## src/rtl/sound_cmd_latch.sv

```systemverilog
// Sound-CPU end of the main->sound command path: command latch plus Z80 mode-0 INT/vector.
// Define SND_CMD_FIFO_EN to replace the single latch with a 2**FIFO_AW-entry command FIFO.
module sound_cmd_latch #(
  parameter logic [7:0] VEC_BASE = 8'hFF,
  parameter logic [7:0] VEC_YM   = 8'hEF,
  parameter logic [7:0] VEC_CMD  = 8'hDF
`ifdef SND_CMD_FIFO_EN
  , parameter int unsigned FIFO_AW = 2
`endif
) (
  input  logic       CLK_32M,
  input  logic       RESET_N,
  input  logic       CE_SND,
  input  logic [7:0] MAIN_DIN,
  input  logic       MAIN_WR,
  output logic       MAIN_BUSY,
  output logic [7:0] SND_DOUT,
  input  logic       SND_ACK,
  input  logic       SND_IACK,
  output logic [7:0] SND_VECTOR,
  output logic       SND_INT_N,
  input  logic       YM_IRQ_N,
  output logic       OVERRUN
);

  logic [1:0] ym_sync_q;
  logic       ym_pend;
  logic       pending;
  logic       busy_q, busy_d;
  logic       overrun_q, overrun_d;
  logic       int_n_q, int_n_d;
  logic [7:0] vec_q, vec_d;

  // YM IRQ is asynchronous to CLK_32M: two-flop synchroniser, idle high
  always_ff @(posedge CLK_32M or negedge RESET_N) begin
    if (!RESET_N) ym_sync_q <= 2'b11;
    else          ym_sync_q <= {ym_sync_q[0], YM_IRQ_N};
  end

  assign ym_pend = ~ym_sync_q[1];

`ifdef SND_CMD_FIFO_EN
  localparam int unsigned DEPTH = 1 << FIFO_AW;
  localparam int unsigned CW    = FIFO_AW + 1;

  logic [7:0]         mem_q [DEPTH];
  logic [FIFO_AW-1:0] wr_ptr_q, wr_ptr_d;
  logic [FIFO_AW-1:0] rd_ptr_q, rd_ptr_d;
  logic [CW-1:0]      count_q, count_d;
  logic               full, push, pop;

  // A full FIFO still accepts a push when the same cycle pops an entry
  always_comb begin
    full      = (count_q == CW'(DEPTH));
    pop       = SND_ACK && (count_q != '0);
    push      = MAIN_WR && (!full || pop);
    wr_ptr_d  = push ? wr_ptr_q + FIFO_AW'(1) : wr_ptr_q;
    rd_ptr_d  = pop  ? rd_ptr_q + FIFO_AW'(1) : rd_ptr_q;
    count_d   = count_q;
    if (push && !pop)      count_d = count_q + CW'(1);
    else if (pop && !push) count_d = count_q - CW'(1);
    overrun_d = overrun_q;
    if (count_d == '0)           overrun_d = 1'b0;
    else if (MAIN_WR && !push)   overrun_d = 1'b1;
    busy_d    = (count_d == CW'(DEPTH));
  end

  always_ff @(posedge CLK_32M or negedge RESET_N) begin
    if (!RESET_N) begin
      mem_q    <= '{default: '0};
      wr_ptr_q <= '0;
      rd_ptr_q <= '0;
      count_q  <= '0;
    end else begin
      if (push) mem_q[wr_ptr_q] <= MAIN_DIN;
      wr_ptr_q <= wr_ptr_d;
      rd_ptr_q <= rd_ptr_d;
      count_q  <= count_d;
    end
  end

  assign pending  = (count_q != '0);
  assign SND_DOUT = mem_q[rd_ptr_q];
`else
  logic       pending_q, pending_d;
  logic [7:0] data_q, data_d;

  // Write beats ack; an ack (alone or with a write) always clears overrun
  always_comb begin
    pending_d = pending_q;
    data_d    = data_q;
    overrun_d = overrun_q;
    if (MAIN_WR) begin
      data_d    = MAIN_DIN;
      pending_d = 1'b1;
      overrun_d = SND_ACK ? 1'b0 : (overrun_q | pending_q);
    end else if (SND_ACK) begin
      pending_d = 1'b0;
      overrun_d = 1'b0;
    end
    busy_d = pending_d;
  end

  always_ff @(posedge CLK_32M or negedge RESET_N) begin
    if (!RESET_N) begin
      pending_q <= 1'b0;
      data_q    <= 8'h00;
    end else begin
      pending_q <= pending_d;
      data_q    <= data_d;
    end
  end

  assign pending  = pending_q;
  assign SND_DOUT = data_q;
`endif

  // INT/vector move only on Z80 clock enables and hold through an IACK cycle
  always_comb begin
    vec_d   = vec_q;
    int_n_d = int_n_q;
    if (CE_SND && !SND_IACK) begin
      vec_d   = VEC_BASE & (ym_pend ? VEC_YM : 8'hFF) & (pending ? VEC_CMD : 8'hFF);
      int_n_d = ~(pending | ym_pend);
    end
  end

  always_ff @(posedge CLK_32M or negedge RESET_N) begin
    if (!RESET_N) begin
      busy_q    <= 1'b0;
      overrun_q <= 1'b0;
      int_n_q   <= 1'b1;
      vec_q     <= VEC_BASE;
    end else begin
      busy_q    <= busy_d;
      overrun_q <= overrun_d;
      int_n_q   <= int_n_d;
      vec_q     <= vec_d;
    end
  end

  assign MAIN_BUSY  = busy_q;
  assign OVERRUN    = overrun_q;
  assign SND_INT_N  = int_n_q;
  assign SND_VECTOR = vec_q;

endmodule
```

## config.mk

```make
export PLATFORM = asap7
export DESIGN_NAME = sound_cmd_latch
export DESIGN_NICKNAME = d
export VERILOG_FILES = /design/src/rtl/sound_cmd_latch.sv
export SDC_FILE = /design/constraint.sdc
export NUM_CORES = 1
export LEC_CHECK = 0
export BUFFER_PORTS_ARGS = -buffer_cell BUFx4_ASAP7_75t_R
export CORE_UTILIZATION = 40
export CORNER = TC
export DETAILED_ROUTE_END_ITERATION = 8
export GPL_TIMING_DRIVEN = 0
export HOLD_SLACK_MARGIN = 6.0
export PLACE_DENSITY = 0.7
export SYNTH_ARGS = -nofsm -noshare
export SYNTH_HDL_FRONTEND = slang
export SYNTH_SLANG_ARGS = --single-unit
```

## constraint.sdc

```tcl
# times in ps, capacitances in fF
create_clock -name CLK_32M -period 180 [get_ports CLK_32M]
set_input_delay 18 -clock CLK_32M [delete_from_list [all_inputs] [get_ports CLK_32M]]
set_output_delay 18 -clock CLK_32M [all_outputs]
set_load 2 [all_outputs]
```

Word level (Yosys, flattened, before mapping)

Index checks and enable logic that the tools add are counted.

Register bits after elaboration: 21
Bits of input ports: 15
Output and inout port bits: 19
Word-level logic and storage cells: 20

Muxes and demuxes: 6
Bitwise logic cells: 5
Reductions and logical operators: 3

Operators with widths:

| operator           | number |
|---|---|
| bitwise AND 8 bit  | 1 |
| 2-to-1 mux 6 bit   | 1 |
| 2-to-1 mux 5 bit   | 1 |
| 2-to-1 mux 1 bit   | 4 |
| inverter 1 bit     | 2 |
| OR 1 bit           | 2 |
| nonzero test 2 bit | 1 |
| logical AND 1 bit  | 1 |
| zero test 1 bit    | 1 |

Depth between registers and ports, before layout

Gate-level depths: netlist of the first run.

Depth in word-level cells: 3
Mapped depth: 4
Mapped depth without buffers: 3

Least setup slack after synthesis of the first run

No wires, ideal clock.

Path type: register to register
Start point: register MAIN_BUSY (netlist name)
End point: register int_n_q (netlist: SND_INT_N)
Library setup time: 18.8 ps
Arrival time: 118.0 ps
Required time: 161.2 ps
Setup slack: 43.2 ps
Cell stages (with the launch flop): 3
Buffers on the path: 0
Clock period less this slack: 136.8 ps
Path through: DFFASRHQNx1 -> AND4x1 -> AO21x2

RTL lines:

| what                 | line | RTL |
|---|---|---|
| end signal, assigned | 137  | `int_n_q <= int_n_d;` |
| end, declared        | 31   | `logic int_n_q, int_n_d;` |

Final worst setup path of the first run

Start point: register busy_q (netlist: MAIN_BUSY)
End point: output MAIN_BUSY

RTL lines:

| what                   | line | RTL |
|---|---|---|
| start, declared        | 29   | `logic busy_q, busy_d;` |
| start signal, assigned | 135  | `busy_q <= busy_d;` |
| end, declared          | 16   | `output logic MAIN_BUSY,` |

No word-level cell between the ends.

==> metrics.md, run 1 <==
| Metric | Value |
|---|---|
| CTS Root Cell | `BUFx2` |
| Post_cts resized | `0` |
| Share of cells above drive strength 1 | `54.0%` |
| Net Sw Power | `0.0603 mW` |
| First-pass GRT wire length | `293 µm` |
| P&R area growth vs syn | `55.9%` |
| Max-cap violations | `0` |
| Number of port buffers | `26` |
| Top cells by count, synth | `DFFASRHQNx1 (15), INVx1 (15), AO21x2 (9)` |
| Vias per inst | `4.50` |
| Fin cells | `158` |
| YS warnings | `1` |
| Vias in the first global route | `732` |
| Die H | `6.92 µm` |
| Layout fillers | `136` |
| Slowest-stage cell, CP | `DFFASRHQNx1` |
| Io pins | `34` |
| M2 WL | `62 µm` |
| All-layer global routing usage | `4.90%` |
| Largest area contributor in the netlist | `DFFASRHQNx1` |
| DR pass1 iterations | `2` |
| Worst EP required | `162 ps` |
| Crit Path Class | `reg -> out` |
| Number of H-tree levels | `1` |
| Core Region | `22.3 µm²` |
| Min Clock Period, post-route | `165 ps` |
| Setup_tns | `0 ps` |
| DP HPWL | `142 µm` |
| Area occupied by multi-input gates | `2.54 µm²` |
| Final Instance Area | `15.1 µm²` |
| DRC | `0` |
| Synthesized flop and latch total | `15` |
| TritonCTS clock tree | `done` |
| Pint | `0.144 mW` |
| GP Congestion | `0.485` |
| M3 Wirelength | `80 µm` |
| Starting Density | `43.4%` |
| Static Leak | `10.8 nW` |
| Combinational group share of total power | `30.5%` |
| Sequential Power Share | `43.5%` |
| CP Launch Type | `flop` |
| Synth area leaders | `DFFASRHQNx1 (59%), AO21x2 (9.5%), AND2x2 (7.2%)` |
| Ant diodes | `0` |
| # clock sinks | `15` |
| Slew Limit Fails | `0` |
| Delay of the slowest cell on the worst path | `66 ps` |
| Fraction of registers with async set/reset | `100%` |
| Worst-path cell chain | `INVx1 -> BUFx4` |
| Mean Syn Cell Area | `0.147 µm²` |
| Placed cell areas | `14.2 µm²` |
| Max clock buf depth | `2` |
| DR iter-0 viols | `1` |
| Power Density | `13500 mW/mm²` |
| Synthesized instance count | `66` |
| Storage cell area | `5.69 µm²` |
| Main synth FF type | `DFFASRHQNx1` |
| Total Nets Final | `140` |
| DP Worst Slack | `37.8 ps` |
| Worst setup EP type | `output port` |
| Slew HR | `77.4%` |
| Row count | `17` |
| Clock Skews | `0.353 ps` |
| RSZ-0062 raised after global routing | `false` |
| Switching Share | `29.6%` |
| Utilization after layout | `67.6%` |
| Total die area | `47.9 µm²` |
| Grt ovf | `0` |
| TritonCTS Buffers | `3` |
| Area share of the largest cell type after synthesis | `58.7%` |
| Antenna viol nets, final | `0` |
| Setup violators final | `0` |
| Max Fclk | `6050 MHz` |
| Drt total wl | `179 µm` |
| Count of unique library cells instantiated by Yosys | `16` |
| Post-Synthesis Cell Area | `9.68 µm²` |
| Worst slew pin tran | `72.4 ps` |
| Vias | `711` |
| Drt wl/cell | `1.13 µm` |
| Arrival time worst endpoint | `147 ps` |
| Status | `finished clean` |
| CTS clk-pin slew, worst paths | `27 ps` |
| Placed cells | `146` |
| Final worst-path cycle share | `91.9%` |
| Die W | `6.92 µm` |
| Clock power share | `26.0%` |
| Largest net degree at the start of global routing | `16` |
| Fin. Hold Viols | `0` |
| Max rail drop VDD | `6080 µV` |
| WL M4 | `16 µm` |
| Final worst setup slack | `14.6 ps` |
| Post-synthesis sequential area ratio | `58.7%` |
| Worst-Skew Late Latency | `43 ps` |
| HP Class | `in -> reg` |
| Crit-path max FO | `2` |
==> timing repair <==
action / in CTS / in global routing
setup buffers: 1 / 0
hold buffers: 7 / 0
endpoints found under the setup margin: 1 / 0
hold endpoints to repair: 18 / 0
==> logic make-up (layout without fill, tap and decap cells) <==
group	after synthesis	after routing	share of synthesized area [%]
buffers and inverters	24	62	14.6
and+or+nand+nor	12	12	11.6
DFF	15	15	58.7
AOI/OAI and AO/OA	14	14	14.6
other	1	21	0.452
==> worst paths after layout <==
| path | slack (ps) | end | cells past startpoint | start |
|---|---|---|---|---|
| worst max-delay path | 15 | MAIN_BUSY | 2 | MAIN_BUSY$_DFFE_PN0P_ |
| worst min-delay path | 12 | SND_VECTOR[5]$_DFFE_PN1P_ | 3 | CE_SND |
| worst max register to register | 31 | SND_INT_N$_DFFE_PN1P_ | 3 | MAIN_BUSY$_DFFE_PN0P_ |
| worst min register to register | 48 | ym_sync_q[1]$_DFF_PN1_ | 1 | ym_sync_q[0]$_DFF_PN1_ |
| max in group asynchronous | 122 | ym_sync_q[0]$_DFF_PN1_ | 3 | RESET_N |
| min in group asynchronous | 14 | MAIN_BUSY$_DFFE_PN0P_ | 3 | RESET_N |
==> metrics by stage <==
step / hold WS [ps] / total power, mW
floorplan: -8.67 / 0.124
global placement: 26.0 / 0.150
detailed placement: 26.2 / 0.150
CTS: 11.3 / 0.205
global route: 9.85 / 0.211
finish: 11.5 / 0.204
==> state kept, by name (all words and copies together) (netlist names) <==
name,count
MAIN_BUSY,1
SND_VECTOR,2
OVERRUN,1
ym_sync_q,2
SND_DOUT,8
SND_INT_N,1
==> routing by layer <==
metal	up-vias	track usage (%)	part of all wire, %
M5	0	3.94	11
M7	-	0	0
M3	50	9.43	45
M6	0	0	0
M2	351	8.78	35
M4	26	2.14	8.9
M1	284	-	-
==> cell usage in the layout, fill, tap and decap left out <==
master       instances
INVx6                1
INVx2                1
AO21x2               9
AND3x1               1
NAND2x1              1
DFFASRHQNx1         15
OA21x2               2
AND2x2               8
INVx1               15
AND4x1               1
AO21x1               2
OAI21x1              1
BUFx6f               1
BUFx4               26
BUFx3                1
TIEHIx1             21
NOR2x2               1
BUFx2               17
==> power groups by stage <==
stage | Sequential (mW) | Clock, mW | Combinational (mW)
6_report | 0.0887 | 0.0530 | 0.0623
5_1_grt | 0.0890 | 0.0567 | 0.0655
4_1_cts | 0.0888 | 0.0538 | 0.0628
3_5_place_dp | 0.0915 | 0 | 0.0589
3_3_place_gp | 0.0914 | 0 | 0.0584
2_1_floorplan | 0.0911 | 0 | 0.0327
==> worst max-delay path: cells and delay by family (launching register included) <==
kind / cells / cell delay, ps
buffers and inverters: 2 / 38
DFF: 1 / 66
==> final cells by class <==
class                      instances  area share (%)
buffer                             7            3.86
clock buffer                       4            1.93
inverter                          17            5.51
multi-input combinational         26            16.8
sequential                        15            37.7
tap                               34            6.57
tie                               21            6.09
timing repair buffer              34            21.5
Note: power is estimated with default switching activity, not from simulation.
==> inputs of run 2 (changes only) <==
- GPL_ROUTABILITY_DRIVEN: not set -> 0
- PLACE_DENSITY: 0.7 -> not set
- PLACE_DENSITY_LB_ADDON: not set -> 0.05
- clock period: 180 -> 190 ps (I/O delays scaled with it)
==> run 2 against run 1 <==
  * Final cell count down 0.63%
  * Hold slack improved by 1.7 ps
  * Die area unchanged
  * Global-route usage about the same
  * Sequential cell count is the same
  * Clock power down 7.4%
  * Non-clock buffer count fell by 1
  * Largest cell class unchanged
==> metrics.md, run 2 (synthesized netlist as in run 1, its figures left out) <==
| Metric | Value |
|---|---|
| HP Class | `in -> reg (unchanged)` |
| Ant diodes | `0 (unchanged)` |
| Core Region | `22.3 µm² (unchanged)` |
| CTS Root Cell | `BUFx2 (unchanged)` |
| Total die area | `47.9 µm² (unchanged)` |
| Net Sw Power | `0.0557 mW (was 0.0603 mW)` |
| Power Density | `12800 mW/mm² (was 13500 mW/mm²)` |
| Sequential Power Share | `44.1% (was 43.5%)` |
| Static Leak | `10.7 nW (was 10.8 nW)` |
| Setup_tns | `0 ps (unchanged)` |
| Number of port buffers | `26 (unchanged)` |
| Vias per inst | `4.44 (was 4.50)` |
| DR pass1 iterations | `2 (unchanged)` |
| Max rail drop VDD | `5350 µV (was 6080 µV)` |
| Status | `finished clean (unchanged)` |
| Crit-path max FO | `5 (was 2)` |
| Delay of the slowest cell on the worst path | `79 ps (was 66 ps)` |
| Max-cap violations | `0 (unchanged)` |
| Final worst-path cycle share | `96.4%` |
| Max reg flops | `8 (unchanged)` |
| # Post-CTS Setup Buffers | `0 (was 1)` |
| Post_cts resized | `0 (unchanged)` |
| Io pins | `34 (unchanged)` |
| Combinational group share of total power | `30.3% (was 30.5%)` |
| Setup violators final | `0 (unchanged)` |
| RSZ-0062 raised after global routing | `false (unchanged)` |
| DRC | `0 (unchanged)` |
| Arrival time worst endpoint | `164 ps (was 147 ps)` |
| Antenna viol nets, final | `0 (unchanged)` |
| CTS clk-pin slew, worst paths | `26 ps (was 27 ps)` |
| Die W | `6.92 µm (unchanged)` |
| Die H | `6.92 µm (unchanged)` |
| DP HPWL | `139 µm (was 142 µm)` |
| First-pass GRT wire length | `301 µm (was 293 µm)` |
| Slowest-stage cell, CP | `DFFASRHQNx1 (unchanged)` |
| Hold slack final | `13.2 ps (was 11.5 ps)` |
| Clock power share | `25.6% (was 26.0%)` |
| Drt wl/cell | `1.10 µm (was 1.13 µm)` |
| # clock sinks | `15 (unchanged)` |
| Number of H-tree levels | `1 (unchanged)` |
| Worst-Skew Late Latency | `42 ps (was 43 ps)` |
| Worst EP required | `171 ps (was 162 ps)` |
| Share of cells above drive strength 1 | `53.7% (was 54.0%)` |
| Most common cell after layout, fill and taps aside | `BUFx4 (unchanged)` |
| Starting Density | `43.4% (unchanged)` |
| DR iter-0 viols | `3 (was 1)` |
| Slew Limit Fails | `0 (unchanged)` |
| Max Fclk | `5460 MHz` |
| Switching Share | `29.1% (was 29.6%)` |
| Row count | `17 (unchanged)` |
| Pint | `0.136 mW (was 0.144 mW)` |
| Worst-path cell chain | `INVx1 -> BUFx4 (unchanged)` |
| Slew HR | `77.0% (was 77.4%)` |
| Fin. Hold Viols | `0 (unchanged)` |
| All-layer global routing usage | `4.94% (was 4.90%)` |
| Vias in the first global route | `732 (unchanged)` |
| Drt total wl | `173 µm (was 179 µm)` |
| Min Clock Period, post-route | `183 ps` |
| TritonCTS clock tree | `done (unchanged)` |
| Vias | `697 (was 711)` |
| Gate family responsible for the most delay along the worst path | `flip-flops (unchanged)` |
| Clock Skews | `0.284 ps (was 0.353 ps)` |
| Crit Path Class | `reg -> out (unchanged)` |
| Crit path buf inv count | `2 (unchanged)` |
| Max clock buf depth | `2 (unchanged)` |
| Grt ovf | `0 (unchanged)` |
| CTS Hold Bufs | `7 (unchanged)` |
| P&R area growth vs syn | `55.0% (was 55.9%)` |
| Worst slew pin tran | `73.5 ps (was 72.4 ps)` |
| Most frequent cells in the layout | `BUFx4 (26), TIEHIx1 (21), BUFx2 (17) (unchanged)` |
| TritonCTS Buffers | `3 (unchanged)` |
| CP Launch Type | `flop (unchanged)` |
| Largest net degree at the start of global routing | `16 (unchanged)` |
| Worst setup EP type | `output port (unchanged)` |
| Total Nets Final | `139 (was 140)` |
run 2: worst paths after layout:
path	startpoint	to	slack (ps)	cells after the start
hold reg to reg	ym_sync_q[0]$_DFF_PN1_	ym_sync_q[1]$_DFF_PN1_	47	1
setup / recovery	MAIN_BUSY$_DFFE_PN0P_	MAIN_BUSY	7	2
max in group asynchronous	RESET_N	ym_sync_q[1]$_DFF_PN1_	128	3
hold / removal	CE_SND	SND_VECTOR[5]$_DFFE_PN1P_	13	3
min in group asynchronous	RESET_N	SND_DOUT[0]$_DFFE_PN0P_	16	3
setup reg to reg	MAIN_BUSY$_DFFE_PN0P_	SND_INT_N$_DFFE_PN1P_	44	2
run 2: power by group through the flow:
stage | Clock [mW] | Sequential (mW) | Combinational (mW)
2_1_floorplan | 0 | 0.0863 | 0.0310
3_3_place_gp | 0 | 0.0866 | 0.0553
3_5_place_dp | 0 | 0.0866 | 0.0557
4_1_cts | 0.0502 | 0.0845 | 0.0584
5_1_grt | 0.0538 | 0.0848 | 0.0608
6_report | 0.0491 | 0.0844 | 0.0579
run 2: worst reg2reg max path, stage delays in order, from the launching register on:
cell and delay, ps:
DFFASRHQNx1 77, AND4x1 38, AO21x2 18
run 2: layout make-up:
type                       instances  area [µm²]
tie                               21       0.919
sequential                        15        5.69
fill                             139        7.30
multi-input combinational         26        2.54
tap                               34       0.991
inverter                          17       0.831
buffer                             7       0.583
clock buffer                       4       0.292
timing repair buffer              33        3.16
run 2: per-stage QoR:
stage	util [%]	worst slack (ps)	power, mW	cell area, µm²	cells
after global routing	67.3	0.733	0.199	15.0	157
after CTS	67.3	5.89	0.193	15.0	157
after detailed placement	63.7	47.8	0.142	14.2	146
after floorplan	-	53.2	0.117	10.6	86
after global placement	63.7	48.7	0.142	14.2	146
final	67.3	6.90	0.191	15.0	157
run 2: layer usage:
layer  wire, µm  vias to the layer above  track usage [%]  share of wire (%)
M7            0                        -                0                  0
M3           76                       47             9.36                 44
M5           14                        0             3.06                8.1
M4           15                       17             2.06                8.7
M1            -                      282                -                  -
M2           66                      351             9.92                 38
M6            0                        0                0                  0
==> inputs of run 3 (changes only) <==
- CORE_UTILIZATION: 40 -> 49
- CTS_BUF_LIST: not set -> BUFx2_ASAP7_75t_R BUFx4_ASAP7_75t_R BUFx8_ASAP7_75t_R
==> run 3 against run 2 <==
  * First-iteration DRC count shrank 33%
  * Global-route usage grew 0.77 points
  * Register-to-register slack is essentially flat
  * Hold slack lost 6.2 ps
  * Critical endpoint unchanged
  * Sequential cell count is the same
  * Non-clock buffer count is the same
  * Die area shrank 13%
  * Clock skew shrank 0.13 ps
  * Clock-buffer cell count is the same
  * Maximum frequency shrank 0.53%
  * Total power grew 0.85%
==> metrics.md, run 3 (synthesized netlist as in run 1, its figures left out) <==
| Metric | Value |
|---|---|
| Status | `finished clean (unchanged)` |
| CTS clk-pin slew, worst paths | `26 ps (about the same)` |
| Combinational group share of total power | `30.1% (was 30.3%)` |
| Grt ovf | `0 (unchanged)` |
| R2R setup slack | `45 ps (was 44 ps)` |
| Min Clock Period, post-route | `184 ps (was 183 ps)` |
| Delay of the slowest cell on the worst path | `80 ps (was 79 ps)` |
| Total die area | `41.5 µm² (was 47.9 µm²)` |
| Worst r2r src | `MAIN_BUSY$_DFFE_PN0P_ (unchanged)` |
| TritonCTS Buffers | `3 (unchanged)` |
| # clock sinks | `15 (unchanged)` |
| M4 Track Usage GR | `2.93% (was 2.06%)` |
| Setup_tns | `0 ps (unchanged)` |
| DR pass1 iterations | `2 (unchanged)` |
| Die H | `6.44 µm (was 6.92 µm)` |
| Most frequent cells in the layout | `BUFx4 (26), TIEHIx1 (21), BUFx2 (17) (unchanged)` |
| Crit path buf inv count | `2 (unchanged)` |
| Crit Path Class | `reg -> out (unchanged)` |
| Pint | `0.136 mW (about the same)` |
| RSZ-0062 raised after global routing | `false (unchanged)` |
| Reg2reg end | `SND_INT_N$_DFFE_PN1P_ (unchanged)` |
| Clock Skews | `0.154 ps (was 0.284 ps)` |
| Max reg flops | `8 (unchanged)` |
| Die W | `6.44 µm (was 6.92 µm)` |
| Drt wl/cell | `1.16 µm (was 1.10 µm)` |
| P&R area growth vs syn | `54.4% (was 55.0%)` |
| Worst-Skew Late Latency | `42 ps (about the same)` |
| Arrival time worst endpoint | `165 ps (was 164 ps)` |
| Slowest-stage cell, CP | `DFFASRHQNx1 (unchanged)` |
| DR iter-0 viols | `2 (was 3)` |
| CTS Root Cell | `BUFx2 (unchanged)` |
| Antenna viol nets, final | `0 (unchanged)` |
| TritonCTS clock tree | `done (unchanged)` |
| WP depth | `2 (unchanged)` |
| Power Density | `12900 mW/mm² (was 12800 mW/mm²)` |
| Worst setup EP type | `output port (unchanged)` |
| HP Class | `in -> reg (unchanged)` |
| Sequential Power Share | `43.8% (was 44.1%)` |
| M3 Use GR | `11.0% (was 9.36%)` |
| Worst-path cell chain | `INVx1 -> BUFx4 (unchanged)` |
| Clock power share | `26.0% (was 25.6%)` |
| Worst R2R Path Depth | `2 (unchanged)` |
| Max rail drop VDD | `4100 µV (was 5350 µV)` |
| Largest net degree at the start of global routing | `16 (unchanged)` |
| Number of port buffers | `26 (unchanged)` |
| DRC | `0 (unchanged)` |
| Most common cell after layout, fill and taps aside | `BUFx4 (unchanged)` |
| Final worst-path cycle share | `96.9% (was 96.4%)` |
| Setup violators final | `0 (unchanged)` |
| First-pass GRT wire length | `300 µm (was 301 µm)` |
| Slew Limit Fails | `0 (unchanged)` |
| Worst EP required | `171 ps (about the same)` |
| Busiest grt layer | `M3 (was M2)` |
| All-layer global routing usage | `5.71% (was 4.94%)` |
| M2 track demand over resource | `10.5% (was 9.92%)` |
| Slew HR | `77.8% (was 77.0%)` |
| Fin. Hold Viols | `0 (unchanged)` |
| Total Nets Final | `139 (unchanged)` |
| Share of cells above drive strength 1 | `53.7% (unchanged)` |
| WHS Endpoint | `SND_DOUT[7]$_DFFE_PN0P_ (was SND_VECTOR[5]$_DFFE_PN1P_)` |
| Core Region | `18.9 µm² (was 22.3 µm²)` |
| Number of H-tree levels | `1 (unchanged)` |
| Switching Share | `29.7% (was 29.1%)` |
| Drt total wl | `180 µm (was 173 µm)` |
| Vias in the first global route | `733 (was 732)` |
| Gate family responsible for the most delay along the worst path | `flip-flops (unchanged)` |
| Max-cap violations | `0 (unchanged)` |
| Crit-path max FO | `5 (unchanged)` |
| Hold path depth | `3 (unchanged)` |
| Net Sw Power | `0.0573 mW (was 0.0557 mW)` |
| Io pins | `34 (unchanged)` |
| Row count | `16 (was 17)` |
| DP HPWL | `145 µm (was 139 µm)` |
| Static Leak | `10.7 nW (about the same)` |
| Worst slew pin tran | `71.1 ps (was 73.5 ps)` |
| CP Launch Type | `flop (unchanged)` |
| Max clock buf depth | `2 (unchanged)` |
| Utilization after layout | `79.1% (was 67.3%)` |
| Vias | `706 (was 697)` |
| Worst hold path startpoint | `MAIN_WR (was CE_SND)` |
| Starting Density | `51.2% (was 43.4%)` |
| Max Fclk | `5430 MHz (was 5460 MHz)` |
| Ant diodes | `0 (unchanged)` |
| Vias per inst | `4.55 (was 4.44)` |
==> run 3: cell counts in the layout (fill, tap and decap cells not counted) <==
No cell type changed its count.
==> run 3: worst register-to-register path: cells and delay by family (launching register included) <==
kind	cells	stage delay (ps)
AND/OR/NAND/NOR	1	37
AO/OA/AOI/OAI	1	17
flip-flops	1	78
==> run 3: cell type report <==
class	instances	area, µm²
Tap cell	32	0.933
Buffer	7	0.583
Tie cell	21	0.919
Timing Repair Buffer	33	3.16
Sequential cell	15	5.69
Inverter	17	0.831
Multi-Input combinational cell	26	2.54
Clock buffer	4	0.292
Fill cell	107	3.95
==> run 3: what timing repair did <==
item	4_1_cts	5_1_grt
endpoints found under the hold margin	18	0
resized for setup	0	0
hold buffers	7	0
setup buffers	0	0
==> run 3: worst max-delay path by stage <==
| stage | startpoint | end | slack (ps) |
|---|---|---|---|
| floorplan | MAIN_BUSY$_DFFE_PN0P_ | SND_INT_N$_DFFE_PN1P_ | 53 |
| global placement | MAIN_BUSY$_DFFE_PN0P_ | SND_INT_N$_DFFE_PN1P_ | 49 |
| finish | MAIN_BUSY$_DFFE_PN0P_ | MAIN_BUSY | 6 |
| CTS | MAIN_BUSY$_DFFE_PN0P_ | MAIN_BUSY | 6 |
| global route | MAIN_BUSY$_DFFE_PN0P_ | MAIN_BUSY | 0.5 |
| detailed placement | MAIN_BUSY$_DFFE_PN0P_ | SND_INT_N$_DFFE_PN1P_ | 48 |
==> run 3: power groups by stage <==
stage | Combinational [mW] | Clock, mW | Sequential [mW]
after floorplan | 0.0310 | 0 | 0.0863
after global placement | 0.0552 | 0 | 0.0866
after detailed placement | 0.0557 | 0 | 0.0868
after CTS | 0.0584 | 0.0498 | 0.0847
after global routing | 0.0610 | 0.0525 | 0.0851
final | 0.0582 | 0.0502 | 0.0846
==> run 3: through the flow <==
step | instances | setup slack [ps] | hold WS, ps | total power, mW | instance area (µm²)
2_1_floorplan | 86 | 53.2 | -7.67 | 0.117 | 10.6
3_3_place_gp | 144 | 48.9 | 26.6 | 0.142 | 14.1
3_5_place_dp | 144 | 48.1 | 26.8 | 0.143 | 14.1
4_1_cts | 155 | 6.49 | 7.59 | 0.193 | 14.9
5_1_grt | 155 | 0.542 | 7.71 | 0.199 | 14.9
6_report | 155 | 5.93 | 6.99 | 0.193 | 14.9
==> run 3: per-layer routing <==
layer  vias up  wire (µm)  part of all wire [%]
M5           0         16                   8.9
M2         353         60                    33
M4          22         20                    11
M6           0          0                     0
M1         282          -                     -
M3          49         83                    46
M7           -          0                     0
